File: src/rtl/alu_sequencer.sv
// Issue-side controller for an external combinational alu. Accepts one encoded
// instruction at a time, reads operands from a local register file, drives the
// alu, captures its result/flags, writes the result back and offers it on a
// valid/ready response port.
module alu_sequencer #(
    parameter int BW   = 16,
    parameter int NREG = 8,
    localparam int RW  = $clog2(NREG),
    localparam int IW  = 3 + 3 * RW
) (
    input  logic          clk,
    input  logic          rst,
    input  logic          instr_valid,
    output logic          instr_ready,
    input  logic [IW-1:0] instr,
    input  logic          cfg_we,
    input  logic [RW-1:0] cfg_addr,
    input  logic [BW-1:0] cfg_wdata,
    output logic [2:0]    alu_opcode,
    output logic [BW-1:0] alu_a,
    output logic [BW-1:0] alu_b,
    input  logic [BW-1:0] alu_out,
    input  logic [2:0]    alu_flags,
    output logic          res_valid,
    input  logic          res_ready,
    output logic [BW-1:0] res_data,
    output logic [2:0]    res_flags,
    output logic [RW-1:0] res_rd,
    output logic [2:0]    flags_q,
    output logic          busy
);

    typedef enum logic [1:0] {IDLE, READ, EXEC, RESP} state_t;

    state_t        state, state_nxt;
    logic [2:0]    op_q;
    logic [RW-1:0] rd_q, ra_q, rb_q;
    logic [BW-1:0] rf [NREG];

    // State register
    always_ff @(posedge clk) begin
        if (rst) state <= IDLE;
        else     state <= state_nxt;
    end

    // Next-state: one cycle each in READ and EXEC, RESP waits for the consumer
    always_comb begin
        state_nxt = state;
        case (state)
            IDLE:    if (instr_valid) state_nxt = READ;
            READ:    state_nxt = EXEC;
            EXEC:    state_nxt = RESP;
            RESP:    if (res_ready) state_nxt = IDLE;
            default: state_nxt = IDLE;
        endcase
    end

    assign instr_ready = (state == IDLE);
    assign res_valid   = (state == RESP);
    assign busy        = (state != IDLE);

    // Latch instruction fields on acceptance
    always_ff @(posedge clk) begin
        if (rst) begin
            op_q <= '0;
            rd_q <= '0;
            ra_q <= '0;
            rb_q <= '0;
        end else if (state == IDLE && instr_valid) begin
            {op_q, rd_q, ra_q, rb_q} <= instr;
        end
    end

    // Alu inputs are registered in READ and otherwise hold their last value
    always_ff @(posedge clk) begin
        if (rst) begin
            alu_opcode <= '0;
            alu_a      <= '0;
            alu_b      <= '0;
        end else if (state == READ) begin
            alu_opcode <= op_q;
            alu_a      <= rf[ra_q];
            alu_b      <= rf[rb_q];
        end
    end

    // Capture alu result in EXEC; held through RESP and beyond
    always_ff @(posedge clk) begin
        if (rst) begin
            res_data  <= '0;
            res_flags <= '0;
            res_rd    <= '0;
            flags_q   <= '0;
        end else if (state == EXEC) begin
            res_data  <= alu_out;
            res_flags <= alu_flags;
            res_rd    <= rd_q;
            flags_q   <= alu_flags;
        end
    end

    // Register file: preload port first so a same-index EXEC writeback overrides it
    always_ff @(posedge clk) begin
        if (rst) begin
            for (int i = 0; i < NREG; i++) rf[i] <= '0;
        end else begin
            if (cfg_we)          rf[cfg_addr] <= cfg_wdata;
            if (state == EXEC)   rf[rd_q]     <= alu_out;
        end
    end

endmodule

File: config.mk
export PLATFORM = ihp-sg13g2
export DESIGN_NAME = alu_sequencer
export DESIGN_NICKNAME = d
export VERILOG_FILES = /design/src/rtl/alu_sequencer.sv
export SDC_FILE = /design/constraint.sdc
export NUM_CORES = 1
export LEC_CHECK = 0
export BUFFER_PORTS_ARGS = -buffer_cell sg13g2_buf_2
export CAP_MARGIN = 20
export CORE_MARGIN = 25
export CORE_UTILIZATION = 44
export DETAILED_ROUTE_END_ITERATION = 8
export HOLD_SLACK_MARGIN = 0.12
export PLACE_DENSITY = 0.65
export SLEW_MARGIN = 15
export SYNTH_ARGS = -nofsm -noshare
export SYNTH_HDL_FRONTEND = slang
export SYNTH_SLANG_ARGS = --single-unit
File: constraint.sdc
create_clock -name clk -period 1.32 [get_ports clk]
set_input_delay 0.396 -clock clk [delete_from_list [all_inputs] [get_ports clk]]
set_output_delay 0.396 -clock clk [all_outputs]
set_load 0.02 [all_outputs]
# --- Yosys cells after proc, flatten, opt, wreduce, memory -nomap -nowiden ---
# Memory sizes are Yosys's and may differ from the RTL's. A register that Yosys moved wholly into a read port is not among the register bits.
# Index checks and enable logic that the tools add are counted.
totals:
  regBits: 39
  ram_bits: 128
  output_inout_bits: 63
  word_cells: 38
  mem_count: 1
op_classes:
  n_eq_ne: 5
  muxes: 17
  n_reduce_logical: 6
memory_table:
  columns: ["name", "words", "width", "read_ports", "rd_ports_with_merged_regs", "wr", "line_no", "source"]
  rows:
  - ["rf", 8, 16, 2, 2, 8, "38", "logic [BW-1:0] rf [NREG];"]
op_table:
  columns: ["op", "count"]
  rows:
  - ["16-bit 2-to-1 mux", 2]
  - ["16-bit OR reduction", 2]
  - ["1-bit 2-to-1 mux", 10]
  - ["2-bit case mux with 4 select lines", 1]
  - ["3-bit 2-to-1 mux", 2]
  - ["2-bit == test (second input constant)", 2]
  - ["2-bit 2-to-1 mux", 2]
  - ["2-bit by 1-bit == test with 1-bit output (second input constant)", 1]
  - ["2-bit zero test", 1]
  - ["2-bit by 1-bit inequality test with 1-bit output (second input constant)", 1]
  - ["2-bit inequality test (second input constant)", 1]
  - ["2-bit AND reduction", 1]
  - ["2-bit nonzero test", 1]
  - ["1-bit logical AND", 1]

# --- Logic depth before layout (Yosys ltp) ---
# Gate-level depths: netlist (run 1).
logic_depth:
  word_depth: 6
  mapped_depth: 8
  depth_no_buf: 4

# --- Worst setup path before layout (run 1) ---
# OpenSTA, ideal clock, no wires.
synth_timing:
  path_kind: "input to register"
  start: "input rst"
  end: "memory rf[5][10]"
  arrival_time_ns: 1.184
  setup_slack_ns: 0.014
  stages: 8
  cell_sequence: "buf_8 -> buf_16 -> nand3b_1 -> nor2_2 -> buf_8 -> buf_16 -> mux2_1 -> mux2_1"
synth_rtl:
  columns: ["element", "line_no", "source"]
  rows:
  - ["from (decl)", "12", "input logic rst,"]
  - ["to (decl)", "38", null]

# --- Worst setup path in the final report (run 1) ---
layout_timing:
  start: "register state[1]"
  end: "output instr_ready"
layout_via:
  elab_chain_len: 1
layout_rtl:
  columns: ["element", "line_no", "source"]
  rows:
  - ["from (decl)", "35", "state_t state, state_nxt;"]
  - ["from (signal assigned)", "43", "else state <= state_nxt;"]
  - ["2-bit zero test", "58", "assign instr_ready = (state == IDLE);"]
  - ["to (decl)", "14", "output logic instr_ready,"]
# No other way between the ends.

==> impl_metrics.csv, run 1 <==
group,metric,value,unit
status,violations,"fanout limit",
timing,worstMarginPinSlew,0.361,ns
power_and_ir_drop,p_per_area,581,nW/um2
job,max-cap-violations,0,
power_and_ir_drop,totalPowerFinal,16.0,mW
routing,wl_per_cell,30.4,um
yosys,syn_avg_cell_area,18.3,um2
placement,dp_hpwl,39700,um
grt,grt.overflow.total,0,
floorplanning,initial_core_util,45.0,%
routing,post_drt_via_cell_ratio,5.83,
setup_path,r2r-start,"state[0]",
timing,setup_viol,0,
yosys,ys_seq_area_share,42.9,%
timing,drv_fanout,1,
finish,stdcell_count,1673,
routing,dr.first_iter.drc_count,527,
placement,placed_cell_area,25900,um2
finish,postLayoutCoreUtil,54.4,%
clock_network,cts_tree,"done",
timing,fmax,804,MHz
placement,gp_congestion,0.510,
grt,grt_pass1_wl,75000,um
floorplanning,die_h,277,um
finish,diodes,0,
timing,slew_headroom,85.6,%
setup_path,r2r_end,"rf[5][14]",
setup_path,start_kind,"flop",
setup_path,critPathArrivalTime,0.85,ns
grt,grt_busiest_layer,"Metal2",
floorplanning,core-area,50500,um2
timing,skew,0.0112,ns
floorplanning,well_tap_count,0,
clock_network,cts_max_level,5,
grt,grt_pass1_vias,10056,
placement,dp.cells,1612,
setup_path,regToRegSetupSlack,0.12,ns
routing,dr.pass1.iters,4,
floorplanning,die_x,277,um
yosys,synthMuxAreaShare,25.8,%
clock_network,root_buffer,"buf_8",
status,status,"finished, violations left",
yosys,synth.distinct_cells,30,
timing,finalHoldViolCount,0,
yosys,ys_warn_count,1,
routing,wirelength_metal2,26000,um
finish,fill_cells,2783,
floorplanning,rows,59,
finish,seqCellArea,9750,um2
setup_path,worstRegToRegCells,6,
finish,final_common_cell,"mux2_1",
timing,finalCritPeriodShare,94.3,%
power_and_ir_drop,leakagePower,1610,nW
yosys,synth_xor_area_share,0,%
routing,wirelength,50900,um
routing,num_vias,9750,
timing,drv_slew,0,
grt,metal4_usage,0.0725,%
timing,fin_crit,1.24,ns
clock_network,clock_sinks,199,
clock_network,clk_pin_slew_worst_paths,0.03,ns
finish,drive_above_1_share,17.1,%
grt,use_metal2,20.2,%
grt,antenna_found_initial,0,
finish,fin_area,27500,um2
finish,syn_to_final_growth,20.9,%
setup_path,worstSetupPathType,"reg2out",
finish,multiInputGateArea,11200,um2
routing,metal4WireLength,1110,um
yosys,synth_compound_area_share,9.18,%
clock_network,clkLatencyLatePin,0.38,ns
min_path,hold_class,"in2reg",
timing,hold_slack,0.185,ns
finish,nNetsFinal,1723,
setup_path,required,0.92,ns
yosys,synth_comb_area_leader,"multiplexers",
placement,io_buffer_count,117,
routing,wl_metal3,23900,um
setup_path,critPathCaptureType,"output pin",
finish,layout_common_cells,"mux2_1, tiehi, dfrbpq_1",
grt,grt_max_degree,17,
yosys,synth-simple-area-share,14.5,%
setup_path,crit_end,"instr_ready",
grt,grt_util_metal3,14.6,%
setup_path,crit_fanout,4,
clock_network,numCtsBuffers,49,
power_and_ir_drop,irDropWorstVdd,6.34,mV
grt,grt_usage,8.59,%
routing,drc,0,
setup_path,startpoint,"state[1]",
routing,antenna_left,0,
yosys,synth-seq-cells,199,
yosys,syn_area,22700,um2
clock_network,ctsLongestPathBuffers,3,
floorplanning,dieArea,76900,um2
floorplanning,ios,118,
clock_network,hold_buffers,0,
yosys,syn_inst,1240,
## worst max-delay path, cell delays in order (launching register included)
cell and delay (ns):
dfrbpq_2 0.19, buf_8 0.08, nor2_2 0.09, buf_2 0.12
## synthesized netlist by cell type
cell,number,share of area (%)
a21oi_1,69,2.8
a22oi_1,1,0.048
and2_1,3,0.12
and3_1,1,0.056
buf_1,55,1.8
buf_16,5,1.0
buf_2,56,2.2
buf_4,16,1.0
buf_8,15,1.6
dfrbpq_1,199,43
inv_1,3,0.072
inv_2,1,0.032
mux2_1,256,20
mux4_1,32,5.4
nand2_1,82,2.6
nand2_2,1,0.048
nand2b_1,131,5.2
nand2b_2,1,0.064
nand3_1,3,0.12
nand3b_1,1,0.056
nand4_1,3,0.14
nor2_1,3,0.096
nor2_2,4,0.19
nor2b_1,130,5.2
nor2b_2,2,0.11
nor3_1,1,0.040
nor3_2,4,0.29
nor4_2,1,0.096
o21ai_1,160,6.4
tiehi,1,0.032
## through the flow
step / worst slack (ns) / setup TNS, ns
after floorplan: 0.0143 / 0
after global placement: -0.0367 / -2.05
after detailed placement: -0.0851 / -5.43
after CTS: 0.0350 / 0
after global routing: -0.00223 / -0.00223
final: 0.0758 / 0
## power breakdown
| part | internal [mW] | switching (mW) |
|---|---|---|
| combinational | 0.838 | 0.924 |
| clock | 3.62 | 1.95 |
| sequential | 8.52 | 0.124 |
| total | 13.0 | 3.00 |
## registers in the layout, indices dropped and copies added, names as in the netlist, 3 cells and up
signal      count
rb_q            3
res_rd          3
res_data       16
rf            128
rd_q            3
ra_q            3
alu_opcode      3
op_q            3
alu_a          16
alu_b          16
flags_q         3
## what timing repair did
item	CTS	global route
gates cloned	0	0
resized for setup	3	4
setup buffers	4	1
endpoints found under the setup margin	3	2
pin swaps	1	1
## area by class of cell
type | count | area share [%]
Clock inverter | 7 | 0.139
Clock buffer | 49 | 5.47
Multi-Input combinational cell | 889 | 40.9
Timing Repair Buffer | 326 | 12.7
Tie cell | 199 | 5.25
Inverter | 4 | 0.0924
Sequential cell | 199 | 35.5
## worst min-delay path by stage
stage / start / end / slack (ns) / cells after the start
after floorplan: op_q[2] / alu_opcode[2] / 0.27 / 2
after global placement: op_q[0] / alu_opcode[0] / 0.28 / 2
after detailed placement: res_rd[2] / res_rd[2] / 0.29 / 2
after CTS: alu_flags[2] / flags_q[2] / 0.15 / 3
after global routing: alu_out[1] / res_data[1] / 0.14 / 3
final: alu_flags[2] / flags_q[2] / 0.19 / 3
## cell families after synthesis
logic type,count (synthesis)
AO/OA/AOI/OAI,230
buffers and inverters,151
flip-flops,199
multiplexers,288
other,1
AND/OR/NAND/NOR,371
## per-layer routing
layer	vias to the layer above	share of wire, %
Metal1	5097	-
Metal2	4499	51
Metal3	154	47
Metal4	0	2.2
Metal5	-	0
Note: power is estimated with default switching activity, not from simulation.
==> run 2: changes to the inputs <==
--- a/config.mk
+++ b/config.mk
@@ -11,7 +11,7 @@
 export CORE_UTILIZATION = 44
 export DETAILED_ROUTE_END_ITERATION = 8
 export HOLD_SLACK_MARGIN = 0.12
-export PLACE_DENSITY = 0.65
+export PLACE_DENSITY = 0.68
 export SLEW_MARGIN = 15
 export SYNTH_ARGS = -nofsm -noshare
 export SYNTH_HDL_FRONTEND = slang
==> constraint.sdc (replaced) <==
create_clock -name clk -period 1.52 [get_ports clk]
set_input_delay 0.456 -clock clk [delete_from_list [all_inputs] [get_ports clk]]
set_output_delay 0.456 -clock clk [all_outputs]
set_load 0.02 [all_outputs]
==> run 2 against run 1 <==
Net effect:
- the run still ends with fanout limit unresolved
- power fell by 14%
- sequential cell count unchanged
- cell count decreased by 1.3%
- non-clock buffer count fell by 21
- final area down 2.0%
- register-to-register slack gained 0.17 ns
- hold slack better by 0.066 ns
- wire length grew 0.21%
- via count fell by 0.87%
- die area unchanged
- critical endpoint is now busy
- largest cell class unchanged
- highest routed layer is now Metal5
==> impl_metrics.csv, run 2 (synthesized netlist as in run 1, its figures left out) <==
group,metric,value,unit
clock_network,hold_buffers,0,
clock_network,clkLatencyLatePin,0.38,ns
placement,dp.cells,1594,
routing,wl_per_cell,30.9,um
routing,metal4WireLength,1520,um
finish,syn_to_final_growth,18.5,%
finish,multiInputGateArea,11200,um2
floorplanning,rows,59,
grt,antenna_found_initial,0,
floorplanning,die_h,277,um
clock_network,root_buffer,"buf_8",
power_and_ir_drop,p_int,11.2,mW
power_and_ir_drop,switching_share,18.7,%
timing,setup_viol,0,
routing,wirelength_metal2,26000,um
timing,finalCritPeriodShare,92.8,%
timing,skew,0.00567,ns
routing,dr.pass1.iters,4,
clock_network,numCtsBuffers,49,
power_and_ir_drop,seqPwrFrac,54.4,%
timing,drv_slew,0,
timing,tns,0,ns
finish,diodes,0,
timing,hold_slack,0.252,ns
finish,fill_cells,2804,
power_and_ir_drop,combPwrFrac,10.5,%
floorplanning,die_x,277,um
floorplanning,well_tap_count,0,
finish,final_common_cell,"mux2_1",
floorplanning,core-area,50500,um2
clock_network,clk_pin_slew_worst_paths,0.03,ns
placement,io_buffer_count,117,
setup_path,critPathArrivalTime,0.95,ns
status,violations,"fanout limit",
grt,grt_usage,8.60,%
finish,nNetsFinal,1702,
floorplanning,initial_core_util,45.0,%
status,status,"finished, violations left",
routing,post_drt_via_cell_ratio,5.85,
finish,fin_area,26900,um2
setup_path,crit_fanout,6,
finish,drive_above_1_share,15.2,%
power_and_ir_drop,irDropWorstVdd,9.65,mV
placement,placed_cell_area,25400,um2
grt,grt_max_degree,17,
timing,slew_headroom,86.0,%
placement,gp_congestion,0.511,
timing,layout_setup_ws,0.110,ns
setup_path,required,1.06,ns
timing,fin_crit,1.41,ns
finish,largest_register_ffs,128,
grt,grt_pass1_wl,75100,um
routing,dr.first_iter.drc_count,539,
finish,top_register,"rf",
timing,fmax,709,MHz
timing,worstMarginPinSlew,0.350,ns
timing,finalHoldViolCount,0,
power_and_ir_drop,leakagePower,1630,nW
grt,grt.overflow.total,0,
floorplanning,dieArea,76900,um2
power_and_ir_drop,p_per_area,512,nW/um2
routing,drc,0,
clock_network,cts_tree,"done",
finish,seqCellArea,9750,um2
setup_path,start_kind,"flop",
clock_network,cts_max_level,5,
power_and_ir_drop,p_switching,2.59,mW
clock_network,ctsLongestPathBuffers,3,
routing,num_vias,9665,
power_and_ir_drop,clkPwrFrac,35.0,%
timing,grt_setup_unrepaired,"false",
clock_network,clock_sinks,199,
grt,grt_pass1_vias,9863,
placement,dp_hpwl,39800,um
floorplanning,ios,118,
setup_path,worstSetupPathType,"reg2out",
placement,pre_cts_ws,0.0209,ns
finish,stdcell_count,1652,
setup_path,critPathCaptureType,"output pin",
finish,layout_common_cells,"mux2_1, tiehi, dfrbpq_1",
timing,drv_fanout,1,
job,max-cap-violations,0,
routing,antenna_left,0,
routing,wirelength,51000,um
min_path,hold_class,"in2reg",
routing,wl_metal3,23500,um
run 2: critical path, stage by stage, from the launching register on:
cell      delay, ns
dfrbpq_2       0.23
buf_2          0.12
nor2_2         0.09
inv_1          0.05
buf_2          0.10
run 2: what timing repair did:
action / CTS / global route
setup buffers: 0 / 2
endpoints found under the setup margin: 2 / 2
gates cloned: 0 / 0
pin swaps: 0 / 1
gates resized for setup: 2 / 2
run 2: through the flow:
stage	total power, mW	util [%]
floorplan	8.58	-
global placement	9.00	50.2
detailed placement	9.03	50.2
CTS	13.8	53.3
global route	14.2	53.3
finish	13.8	53.3
run 2: layout make-up:
type                       instances  area share [%]
tie                              199            5.36
clock inverter                     7           0.141
multi-input combinational        889            41.7
sequential                       199            36.2
inverter                           4          0.0876
clock buffer                      49            5.58
timing repair buffer             305            10.9
run 2: path summary, 6_finish.rpt:
check / startpoint / end / slack, ns / depth (start not counted)
hold reg to reg: op_q[0] / alu_opcode[0] / 0.29 / 2
setup reg to reg: ra_q[2] / alu_a[13] / 0.29 / 7
setup / recovery: state[0] / busy / 0.11 / 4
hold / removal: alu_flags[0] / flags_q[0] / 0.25 / 3
run 2: layer usage:
metal,up-vias,track usage [%],part of all wire [%]
Metal4,2,0.195,3.0
Metal3,196,14.3,46
Metal1,5055,-,-
Metal5,-,0,0.0039
Metal2,4412,20.5,51
run 2: power groups by stage:
stage | combinational, mW | sequential (mW) | clock (mW)
2_1_floorplan | 0.987 | 7.59 | 0
3_3_place_gp | 1.43 | 7.57 | 0
3_5_place_dp | 1.45 | 7.58 | 0
4_1_cts | 1.45 | 7.51 | 4.87
5_1_grt | 1.59 | 7.53 | 5.11
6_report | 1.45 | 7.51 | 4.84
